**src/rtl/write_back.sv**
```systemverilog
// write_back: final pipeline stage committing register, flags and store results.
// Optional retired-instruction counter enabled by defining WRITE_BACK_RETIRE_COUNT_EN.
module write_back #(
  parameter int REG_INDEX_BITS = 5,
  parameter int FLAGS_REG = 31
) (
  input  logic                      clock,
  input  logic                      reset_n,
  input  logic                      in_valid,
  input  logic [31:0]               in_pc,
  input  logic [REG_INDEX_BITS-1:0] in_destination_register,
  input  logic                      in_is_writing_memory,
  input  logic [3:0]                in_flags,
  input  logic [31:0]               in_destination_value,
  input  logic [31:0]               in_adjustment_value,
  input  logic                      in_has_flushed,
  output logic                      hold,
  output logic [REG_INDEX_BITS-1:0] rf_read_index,
  input  logic [31:0]               rf_read_value,
  output logic                      rf_write_enable,
  output logic [REG_INDEX_BITS-1:0] rf_write_index,
  output logic [31:0]               rf_write_value,
  output logic                      flags_write_enable,
  output logic [31:0]               flags_write_value,
  output logic [31:0]               mem_address,
  output logic [31:0]               mem_writedata,
  output logic                      mem_write,
  input  logic                      mem_waitrequest,
`ifdef WRITE_BACK_RETIRE_COUNT_EN
  output logic [31:0]               retired_count,
`endif
  output logic [31:0]               retired_pc,
  output logic                      has_flushed
);
  typedef enum logic [1:0] {IDLE, STORE, UPDATE} state_t;
  localparam logic [REG_INDEX_BITS-1:0] flags_index = REG_INDEX_BITS'(FLAGS_REG);
  state_t state;
  logic [31:0] adj, store_pc, base;
  logic dest_zero;
  assign hold = reset_n && state != IDLE;
  assign rf_read_index = in_destination_register;
  assign dest_zero = in_destination_register == '0;
  // Writes issued last cycle have not reached the register file yet; forward them.
  always_comb
    base = (rf_write_enable && rf_write_index == rf_read_index) ? rf_write_value :
           (flags_write_enable && rf_read_index == flags_index) ? flags_write_value : rf_read_value;
  always_ff @(posedge clock or negedge reset_n)
    if (!reset_n) begin
      state <= IDLE;
      rf_write_enable <= 1'b0;
      rf_write_index <= '0;
      rf_write_value <= '0;
      flags_write_enable <= 1'b0;
      flags_write_value <= '0;
      mem_address <= '0;
      mem_writedata <= '0;
      mem_write <= 1'b0;
      retired_pc <= '0;
      has_flushed <= 1'b0;
      adj <= '0;
      store_pc <= '0;
    end else begin
      rf_write_enable <= 1'b0;
      flags_write_enable <= 1'b0;
      case (state)
        IDLE: begin
          has_flushed <= in_has_flushed;
          if (in_valid) begin
            rf_write_index <= in_destination_register;
            if (!in_is_writing_memory) begin
              rf_write_enable <= !dest_zero;
              rf_write_value <= in_destination_value;
              flags_write_enable <= 1'b1;
              flags_write_value <= {1'b0, in_flags, 27'd0};
              retired_pc <= in_pc;
            end else if (dest_zero) begin
              retired_pc <= in_pc;
            end else begin
              mem_write <= 1'b1;
              mem_address <= base;
              mem_writedata <= in_destination_value;
              adj <= in_adjustment_value;
              store_pc <= in_pc;
              state <= STORE;
            end
          end
        end
        STORE:
          if (!mem_waitrequest) begin
            mem_write <= 1'b0;
            retired_pc <= store_pc;
            rf_write_enable <= adj != '0;
            rf_write_value <= mem_address + adj;
            state <= adj != '0 ? UPDATE : IDLE;
          end
        default: state <= IDLE;
      endcase
    end
`ifdef WRITE_BACK_RETIRE_COUNT_EN
  logic commit;
  assign commit = (state == IDLE && in_valid && !in_has_flushed && (!in_is_writing_memory || dest_zero)) ||
                  (state == STORE && !mem_waitrequest);
  always_ff @(posedge clock or negedge reset_n)
    if (!reset_n) retired_count <= '0;
    else if (commit) retired_count <= retired_count + 32'd1;
`endif
endmodule

```
**config.mk**
```make
export PLATFORM = asap7
export DESIGN_NAME = write_back
export DESIGN_NICKNAME = d
export VERILOG_FILES = /design/src/rtl/write_back.sv
export SDC_FILE = /design/constraint.sdc
export NUM_CORES = 1
export LEC_CHECK = 0
export BUFFER_PORTS_ARGS = -buffer_cell BUFx2_ASAP7_75t_R
export CORE_MARGIN = 1
export CORE_UTILIZATION = 40
export CORNER = BC
export CTS_CLUSTER_DIAMETER = 5
export DETAILED_ROUTE_END_ITERATION = 7
export SYNTH_ARGS = -nofsm -noshare
export SYNTH_HDL_FRONTEND = slang
export SYNTH_SLANG_ARGS = --single-unit
```
**constraint.sdc**
```tcl
# times in ps, capacitances in fF
create_clock -name clock -period 380 [get_ports clock]
set_input_delay 76 -clock clock [delete_from_list [all_inputs] [get_ports clock]]
set_output_delay 76 -clock clock [all_outputs]
set_load 0.5 [all_outputs]
```
Word-level counts from Yosys, hierarchy flattened
Index checks and enable logic that the tools add are counted.

Add/subtract/negate cells: 1. Equality and inequality tests: 9. Mux-type cells: 29. Bitwise operators: 2. Reductions and logical operators: 16.

Operator list (count): 32-bit two-way mux (9); 32-bit one-hot mux with 2 select lines (2); 32-bit adder (1); 32-bit nonzero test (1); 4-bit AND reduction (4); 1-bit two-way mux (10); 2-bit two-way mux (5); 2-bit inequality test (second input constant) (5); 5-bit == test (1); 5-bit == test (second input constant) (1); 5-bit zero test (1); 5-bit AND reduction (1); 1-bit one-hot mux with 2 select lines (2); 2-bit one-hot mux with 2 select lines (1); 2-bit nonzero test (2); 1-bit logical AND (3); 3-bit inequality test (second input constant) (1); 3-bit AND reduction (1); 2-bit by 1-bit == test with 1-bit output (second input constant) (1); 2-bit zero test (1); 1-bit NOT (2); 2-bit AND reduction (1); 1-bit zero test (1).

Register bits after elaboration: 207. Word-level logic and storage cells: 70.

Logic depth before layout (Yosys ltp)
Gate-level depths: netlist of the first run.

Depth in word-level cells: 5. Gate-level depth with buffers: 11. Mapped depth without buffers: 11.

Least setup slack after synthesis of the first run
OpenSTA, ideal clock, no wires.

Path type: reg-to-reg. From: register adj[0]. To: register rf_write_value[28]. Arrival: 279.3 ps. Data required time: 374.8 ps. Setup slack: 95.5 ps. Cell stages (with the launch flop): 12. Buffers on the path: 0. Clock period less this slack: 284.5 ps. Cells stage by stage: DFFASRHQNx1 -> NOR2x1 -> FAx1 -> MAJx2 -> MAJx2 -> OA21x2 -> AO21x2 -> OA21x2 -> OA211x2 -> XNOR2x1 -> OA211x2 -> AO21x2.

Cells in the longest elaborated chain, start to end: 3.

Ends and longest elaborated chain: start: declaration (line 38) `logic [31:0] adj, store_pc, base;`; start signal: assignment (line 82) `adj <= in_adjustment_value;`; 32-bit adder (line 93) `rf_write_value <= mem_address + adj;`; 32-bit two-way mux (line 89) `if (!mem_waitrequest) begin`; 32-bit one-hot mux with 2 select lines (line 65) `case (state)`; end signal: assignment (line 72) `rf_write_value <= in_destination_value;`; end signal: assignment (line 93); end: declaration (line 22) `output logic [31:0] rf_write_value,`.

No other way between the ends. The select of a mux whose other input is x is not followed. A chain may end at the register's enable or synchronous reset.

Worst setup path in the final report of the first run
Ends and elaborated chain as after synthesis.

==> results of run 1 <==
registers in the layout, summed over array words and instances, names as in the netlist, 2 cells and up:
signal and cells:
adj 32, flags_write_value 4, mem_address 32, mem_writedata 32
retired_pc 32, rf_write_index 5, rf_write_value 32, state 2
store_pc 32
path summary, 6_finish.rpt:
| kind | from | to | slack [ps] | depth (start not counted) |
|---|---|---|---|---|
| max | adj[0] | rf_write_value[28] | 70 | 11 |
| min | reset_n | mem_writedata[9] | 6 | 1 |
| max reg2reg | adj[0] | rf_write_value[28] | 70 | 11 |
| min reg2reg | rf_write_value[1] | rf_write_value[1] | 40 | 1 |
| max in group asynchronous | reset_n | mem_writedata[6] | 247 | 2 |
| min in group clock | in_adjustment_value[3] | adj[3] | 14 | 2 |
worst max-delay path, cell delays in order (launching register included):
cell and delay, ps:
DFFASRHQNx1 56, NOR2x1 20, FAx1 25, MAJx2 28, MAJx2 21, OA21x2 20
AO21x2 24, OA21x2 23, OA211x2 25, XNOR2x1 16, OA211x2 22, AO21x2 18
logic make-up after synthesis:
family	count (synthesis)
other	2
buffers and inverters	264
and+or+nand+nor	313
DFF	207
xor gates and xnor gates	63
AOI/OAI and AO/OA	389
adders and majority gates	31
cell type report:
| class | instances | area [sq um] | share of cell area |
|---|---|---|---|
| flip-flops and latches | 207 | 78.47 | 0.3603 |
| clock buffers | 54 | 9.375 | 0.04304 |
| tie cells | 235 | 10.28 | 0.04719 |
| repair buffers | 309 | 23.14 | 0.1062 |
| well taps | 154 | 4.491 | 0.02062 |
| multi-input cells | 796 | 83.15 | 0.3818 |
| inverters | 157 | 6.867 | 0.03153 |
| clock inverters | 23 | 2.041 | 0.009371 |
per-stage QoR:
stage	instances	util
6_report	1935	0.5000
5_1_grt	1935	0.5000
4_1_cts	1935	0.5000
3_5_place_dp	1858	0.4738
3_3_place_gp	1858	0.4738
2_1_floorplan	1502	-
Yosys cell counts, drive strengths merged (4+ instances only):
cell,n
AOI21,6
AND5,4
OR4,4
OA211,23
AO221,30
XNOR2,26
OA21,85
NOR2,143
AOI211,6
BUF,107
AND4,13
XOR2,37
OR3,13
DFFASRHQN,207
AND3,15
INV,157
NAND2,36
OR2,31
AO21,213
MAJ,30
AND2,50
OAI21,11
routing by layer:
| layer | routed length [um] | global-route usage | part of all wire |
|---|---|---|---|
| M7 | 0 | 0 | 0 |
| M6 | 0 | 0 | 0 |
| M5 | 224 | 0.03208 | 0.047 |
| M4 | 574 | 0.05119 | 0.12 |
| M3 | 2234 | 0.2069 | 0.46 |
| M2 | 1778 | 0.2418 | 0.37 |
power by group through the flow:
stage	registers (mW)	logic [mW]	clock network [mW]
2_1_floorplan	1.29	1.52	0
3_5_place_dp	1.36	1.87	0
5_1_grt	1.36	1.96	1.15
3_3_place_gp	1.36	1.88	0
6_report	1.35	1.88	1.10
4_1_cts	1.35	1.89	1.11
==> impl_metrics.tcl, run 1 <==
set metrics [dict create \
    area_growth_pct 23.16 \
    synth-simple-area-share 0.1593 \
    p_comb_frac 0.435 \
    drive_gt1_frac 0.3824 \
    internal_power_mw 2.818 \
    finalHoldViolCount 0 \
    gr-total-overflow 0 \
    dp_hpwl_mm 3.561 \
    startpoint_type "flop" \
    rsz0062_at_grt "false" \
    worst_pin_slew_ps 221.3 \
    fin_area_sq_um 217.8 \
    port_buffers 289 \
    syn_area_sq_um 176.9 \
    die_h_um 23.03 \
    pwr-share-clk 0.254 \
    post-cts-setup-buffers 0 \
    crit_path_end_kind "flop" \
    p_sw_mw 1.508 \
    max_freq_mhz 3225 \
    drt_wl_total_mm 4.811 \
    cts.repair.resized 0 \
    num_rows 77 \
    finClkSkew_ps 5.455 \
    total_power_mw 4.326 \
    p_per_area_nw_per_um2 19860 \
    synth_top_cell_by_area "DFFASRHQNx1" \
    num_io_pins 318 \
    ctsRootBufferMaster "BUFx4" \
    synth_async_sr_flop_share 1.000 \
    fin_nets 1892 \
    seq_area_frac_synth 0.4437 \
    synthXorXnorAreaFrac 0.05771 \
    fp.coreArea_sq_um 435.6 \
    synth_compound_area_frac 0.2280 \
    outcome "finished, final reports clean" \
    post-route-min-period_ps 310.1 \
    min_path_type "in -> async" \
    first_pass_iters 4 \
    clk_latency_ps 75 \
    die_w_um 23.03 \
    maxSlewHeadroom 0.3084 \
    grt_pass1_vias 12480 \
    nFillCells 2369 \
    period_share 0.8160 \
    fp.dieArea_sq_um 530.2 \
    finalSetupViolCount 0 \
    fin_ws_ps 69.94 \
    p_leak_nw 108.5 \
    syn_inst 1269 \
    final_cell_mix "290 x BUFx2, 210 x AO21x1, 207 x DFFASRHQNx1, 207 x TIEHIx1, 157 x INVx1" \
    htreeDepth 2 \
    placed_area_sq_um 206.4 \
    start_util 0.4060 \
    worstPathRequired_ps 447 \
    worstPathMaxFanout 5 \
    clk_path_buf_depth 3 \
    synthFlopType "DFFASRHQNx1" \
    cts_buffers 42 \
    cts_tree "done" \
    clock-sinks 207 \
    drc_errors 0 \
    drt_iter0_drc 318 \
    synth_seq_cells 207 \
    wl_per_cell_um 2.486 \
    grt_usage 0.1077 \
    grt_max_degree 91 \
    layout_commonest_cell "BUFx2" \
    synth_cell_types 48 \
    cp.arrival_ps 377 \
    n_antenna_cell 0 \
    num_vias 13640 \
    seqPwrFrac 0.311 \
    worst-setup-path-type "reg -> reg" \
    clk_pin_slew_ps 11 \
    swShare 0.3486 \
    dp_slack_ps 77.20 \
    ir_drop_uv 5419 \
    viasPerCell 7.049 \
    drv_slew 0 \
    synth_top_area_frac 0.4437 \
    syn_avg_cell_area_sq_um 0.1394 \
    synth_adder_area_share 0.02341 \
    synth_comb_area_leader "compound AO/OA/AOI/OAI gates" \
    gp_congestion 0.5670 \
    maxCapViolations 0 \
    grt_pass1_wl_mm 7.147 \
    cts.hold.buffers_added 0 \
    drtAntennaViolNets 0 \
    yosys_warnings 1 \
    worst_hold_slack_ps 5.720 \
    synthTopCellsByArea "DFFASRHQNx1 44%, AO21x1 10%, NOR2x1 7.1%" \
    tns_ps 0 \
]
(Power assumes the default switching activity.)
==> inputs of run 2 (changes only) <==
- PLACE_DENSITY: not set -> 0.66
- clock period: 380 -> 270 ps (I/O delays scaled with it)
==> run 2 against run 1 <==
Net effect: the flow now finishes with violations (negative setup slack); clock skew shrank 0.46 ps; hold slack better by 0.29 ps; register-to-register slack got worse by 79 ps; non-clock buffer count grew 132; flip-flop and latch count is the same; die area stayed put.
==> impl_metrics.tcl, run 2 (synthesis gave the netlist of run 1 again) <==
set metrics [dict create \
    layout_commonest_cell "BUFx2" \
    path_buf_inv 1 \
    grt_usage 0.1095 \
    seqPwrFrac 0.301 \
    max_freq_mhz 3584 \
    worst-setup-path-type "reg -> reg" \
    pwr-share-clk 0.221 \
    die_w_um 23.03 \
    path_delay_family "compound AO/OA/AOI/OAI gates" \
    grt_pass1_wl_mm 7.361 \
    cts_buffers 36 \
    clk_latency_ps 73 \
    final_cell_mix "361 x BUFx2, 210 x AO21x1, 207 x DFFASRHQNx1, 207 x TIEHIx1, 156 x INVx1" \
    die_h_um 23.03 \
    num_vias 14380 \
    crit_chain "INVx1, FAx1, MAJx2, MAJx2, OA21x2, AO21x2, OA21x2, OA211x2, XNOR2x1, OA211x2, AO21x2" \
    grt_util_m2 0.2462 \
    worstPathRequired_ps 338 \
    fin_util 0.5212 \
    first_pass_iters 4 \
    finClkSkew_ps 4.992 \
    drt_wl_total_mm 4.916 \
    use_m4 0.03420 \
    n_antenna_cell 0 \
    ctsRootBufferMaster "BUFx4" \
    reg2reg_slack_ps -9 \
    crit_path_end_kind "flop" \
    p_per_area_nw_per_um2 26740 \
    placed_area_sq_um 211.3 \
    p_comb_frac 0.478 \
    fp.dieArea_sq_um 530.2 \
    drt_iter0_drc 296 \
    drc_errors 0 \
    post-route-min-period_ps 279.1 \
    grt_max_degree 99 \
    dp_slack_ps -17.08 \
    min_path_type "in -> reg" \
    max_stage_delay_ps 42 \
    period_share 1.034 \
    cp.arrival_ps 347 \
    maxSlewHeadroom 0.3193 \
    drtAntennaViolNets 0 \
    port_buffers 289 \
    fin_cells 2055 \
    clock-sinks 207 \
    nFillCells 2283 \
    p_sw_mw 2.111 \
    area_growth_pct 28.36 \
    finalHoldViolCount 0 \
    outcome "finished with violations" \
    clk_path_buf_depth 3 \
    startpoint_type "flop" \
    cp_slowest_cell "DFFASRHQNx1" \
    ir_drop_uv 7491 \
    drv_slew 0 \
    worstPathMaxFanout 4 \
    fp.coreArea_sq_um 435.6 \
    maxCapViolations 0 \
    num_rows 77 \
    htreeDepth 2 \
    dp.cells 1908 \
    cts_tree "done" \
    fin_ws_ps -9.051 \
    grtUsagem3 0.2196 \
    finalSetupViolCount 6 \
    worst_pin_slew_ps 217.8 \
    fin_nets 2018 \
    start_util 0.4060 \
    gp_congestion 0.5776 \
    swShare 0.3478 \
    grt_pass1_vias 13150 \
    drive_gt1_frac 0.4219 \
    internal_power_mw 3.960 \
    clk_pin_slew_ps 11 \
    p_leak_nw 115.5 \
    gr-total-overflow 0 \
    viasPerCell 6.995 \
    wl_per_cell_um 2.392 \
    violations "negative setup slack" \
    total_power_mw 6.071 \
    rsz0062_at_grt "true" \
    dp_hpwl_mm 3.639 \
    fin_area_sq_um 227.0 \
    num_io_pins 318 \
    grt-busiest-layer "M2" \
]
-- run 2: what timing repair did --
action | 4_1_cts | 5_1_grt
pin swaps | 2 | 7
resized for setup | 0 | 1
endpoints found under the hold margin | 85 | 0
hold buffers | 70 | 0
setup buffers | 4 | 8
endpoints found under the setup margin | 9 | 24
-- run 2: path summary, 6_finish.rpt --
path                                    from                    end  cells past startpoint
max in group asynchronous            reset_n            store_pc[6]                      3
min in group asynchronous            reset_n     rf_write_value[30]                      3
min                              in_flags[3]  flags_write_value[30]                      3
min reg2reg                rf_write_value[3]      rf_write_value[3]                      1
max                                   adj[1]     rf_write_value[28]                     11
max reg2reg                           adj[1]     rf_write_value[28]                     11
-- run 2: layer usage --
metal,wire (um),part of all wire
M2,1795,0.37
M3,2345,0.48
M4,510,0.10
M5,266,0.054
M6,0,0
M7,0,0
-- run 2: worst register-to-register path: stages (launching register included) --
cell,delay (ps)
DFFASRHQNx1,42
INVx1,17
FAx1,23
MAJx2,25
MAJx2,21
OA21x2,21
AO21x2,22
OA21x2,22
OA211x2,25
XNOR2x1,16
OA211x2,22
AO21x2,18
-- run 2: stage by stage --
stage,hold WS (ps),setup TNS (ps)
after floorplan,37.10,-32.38
after global placement,39.27,-38.86
after detailed placement,39.78,-69.78
after CTS,2.008,-44.47
after global routing,0.1653,-85.53
final,6.014,-26.46
-- run 2: power groups by stage --
stage | Clock, mW | Sequential (mW) | Combinational [mW]
floorplan | 0 | 1.82 | 2.14
global placement | 0 | 1.84 | 2.81
detailed placement | 0 | 1.84 | 2.81
CTS | 1.36 | 1.83 | 2.87
global route | 1.40 | 1.85 | 3.02
finish | 1.34 | 1.83 | 2.90
-- run 2: final cells by class --
type | count | area (sq um) | share of cell area
multi-input cells | 796 | 83.15 | 0.3663
repair buffers | 441 | 34.19 | 0.1506
tie cells | 235 | 10.28 | 0.04528
clock inverters | 17 | 1.443 | 0.006358
inverters | 157 | 6.882 | 0.03031
well taps | 154 | 4.491 | 0.01978
clock buffers | 48 | 8.106 | 0.03571
flip-flops and latches | 207 | 78.47 | 0.3457
==> inputs of run 3 (changes only) <==
- ABC_AREA: not set -> 1
- PLACE_DENSITY: 0.66 -> not set
==> run 3 against run 2 <==
Net effect: the flow now finishes without violations; clock power rose by 63%; worst setup slack improved by 29 ps; global-route usage rose by 0.29 points; critical path type unchanged; synthesized area up 14%; wire length is 14% higher; synthesized cell count increased by 29%; flip-flop and latch count stayed put.
==> impl_metrics.tcl, run 3 <==
set metrics [dict create \
    outcome "finished, final reports clean" \
    min_path_type "in -> reg" \
    finalHoldViolCount 0 \
    die_h_um 24.44 \
    path_delay_family "simple AND/OR/NAND/NOR gates" \
    finClkSkew_ps 8.270 \
    drive_gt1_frac 0.2659 \
    max_stage_delay_ps 62 \
    maxCapViolations 0 \
    grt_max_degree 90 \
    synthTopCellsByCount "298 x INVx1, 263 x AO21x1, 246 x NOR2x1" \
    num_rows 82 \
    fin_util 0.5081 \
    gp_congestion 0.5804 \
    worst-setup-path-type "reg -> reg" \
    post-cts-setup-buffers 0 \
    use_m4 0.04001 \
    crit_top_cell "NAND2x1" \
    synth_top_cell_by_area "DFFASRHQNx1" \
    yosys_warnings 1 \
    area_growth_pct 25.12 \
    worstPathRequired_ps 322 \
    worst_pin_slew_ps 178.2 \
    final_cell_mix "321 x BUFx2, 298 x INVx1, 263 x AO21x1, 246 x NOR2x1" \
    placed_area_sq_um 234.1 \
    start_util 0.4061 \
    p_per_area_nw_per_um2 27260 \
    clk_pin_slew_ps 9 \
    synthFlopType "DFFASRHQNx1" \
    syn_inst 1634 \
    drt_iter0_drc 244 \
    crit_chain "XOR2x2, NAND2x1, NOR2x1, NAND2x1, NOR2x1, OAI21x1, NAND2x1, NAND2x1, AOI21x1, OAI21x1" \
    worst_hold_slack_ps 6.113 \
    synth_async_sr_flop_share 1.000 \
    rsz0062_at_grt "false" \
    port_buffers 289 \
    die_w_um 24.44 \
    dp_hpwl_mm 4.366 \
    num_io_pins 318 \
    cts.hold.buffers_added 31 \
    fp.coreArea_sq_um 496.2 \
    first_pass_iters 6 \
    cp.arrival_ps 302 \
    syn_area_sq_um 201.5 \
    grt-busiest-layer "M2" \
    synth_top_area_frac 0.3895 \
    clk_path_buf_depth 3 \
    total_power_mw 6.872 \
    p_leak_nw 127.9 \
    synthTopCellsByArea "DFFASRHQNx1 39%, AO21x1 11%, NOR2x1 11%" \
    post-route-min-period_ps 250.2 \
    synth_cell_types 38 \
    drc_errors 0 \
    max_freq_mhz 3997 \
    tns_ps 0 \
    drt_wl_total_mm 5.610 \
    cts_buffers 37 \
    synth_seq_cells 207 \
    viasPerCell 6.734 \
    clk_latency_ps 72 \
    path_buf_inv 0 \
    fin_nets 2312 \
    grt_pass1_wl_mm 8.300 \
    grt_usage 0.1124 \
    n_antenna_cell 0 \
    fin_area_sq_um 252.1 \
    fp.dieArea_sq_um 597.5 \
    cts.repair.resized 0 \
    num_vias 15890 \
    grt_pass1_vias 14600 \
    drtAntennaViolNets 0 \
    reg2reg_slack_ps 20 \
    gr-total-overflow 0 \
    worstPathMaxFanout 6 \
    htreeDepth 2 \
    cts_tree "done" \
    startpoint_type "flop" \
    seq_area_frac_synth 0.3895 \
    synth_most_common_cell "INVx1" \
    maxSlewHeadroom 0.4432 \
    grtUsagem3 0.2217 \
    clock-sinks 207 \
    ctsRootBufferMaster "BUFx8" \
    wl_per_cell_um 2.377 \
    ir_drop_uv 7599 \
    syn_avg_cell_area_sq_um 0.1233 \
    layout_commonest_cell "BUFx2" \
    finalSetupViolCount 0 \
    crit_path_end_kind "flop" \
    grt_util_m2 0.2631 \
    drv_slew 0 \
    period_share 0.9267 \
    cp_slowest_cell "DFFASRHQNx1" \
]
-- run 3: cell count changes in the layout (fill, tap and decap cells not counted), moves of 30 or more --
cell and change:
BUFx16f +32, OA21x2 -58, AOI21x1 +65, AO221x1 -30, NAND2x1 +85, BUFx2 -40, AO21x1 +53, OAI21x1 +68
INVx1 +142, NOR2x1 +103
-- run 3: worst reg2reg max path: stages, from the launching register on --
cell and delay [ps]:
DFFASRHQNx1 62, XOR2x2 37, NAND2x1 18, NOR2x1 15, NAND2x1 15, NOR2x1 18
OAI21x1 20, NAND2x1 11, NAND2x1 10, AOI21x1 10, OAI21x1 13
-- run 3: cell type report --
class                           count  area (sq um)
Tie cell                          235         10.28
Multi-Input combinational cell   1010         100.6
Sequential cell                   207         78.47
Inverter                          301         13.22
Fill cell                        2823         244.1
Tap cell                          164         4.782
Clock inverter                     16         1.823
Timing Repair Buffer              376         28.96
Clock buffer                       51         13.91
-- run 3: power by group --
group          leakage, nW  internal (mW)  switching, mW
registers             23.7           1.53          0.318
logic                 89.1           1.29           1.56
clock network         15.1           1.49          0.693
total                  128           4.30           2.57
-- run 3: stage by stage --
step | worst slack, ps | cells
floorplan | 31.54 | 1867
global placement | 26.82 | 2262
detailed placement | 28.42 | 2262
CTS | 24.43 | 2360
global route | 11.29 | 2360
finish | 19.78 | 2360
-- run 3: worst paths after layout --
path | start | end | depth (start not counted)
max | mem_address[5] | rf_write_value[21] | 10
min | in_destination_value[7] | mem_writedata[7] | 3
max reg2reg | mem_address[5] | rf_write_value[21] | 10
min reg2reg | rf_write_value[3] | rf_write_value[3] | 1
max in group asynchronous | reset_n | rf_write_value[24] | 4
min in group asynchronous | reset_n | rf_write_value[21] | 3
-- run 3: cell families (layout without fill, tap and decap cells) --
group                      Yosys count  after routing  synth area share
xor gates and xnor gates            54             54           0.04306
other                                2            235         0.0004342
and+or+nand+nor                    480            480            0.2162
DFF                                207            207            0.3895
adders and majority gates            2              2          0.001664
buffers and inverters              415            744            0.1106
AOI/OAI and AO/OA                  474            474            0.2387
-- run 3: per-layer routing --
metal,vias to the layer above,wire length (um),part of all wire
M1,5927,-,-
M2,8737,2149,0.38
M3,1018,2608,0.46
M4,211,625,0.11
M5,0,226,0.040
M6,0,0,0
M7,-,0,0
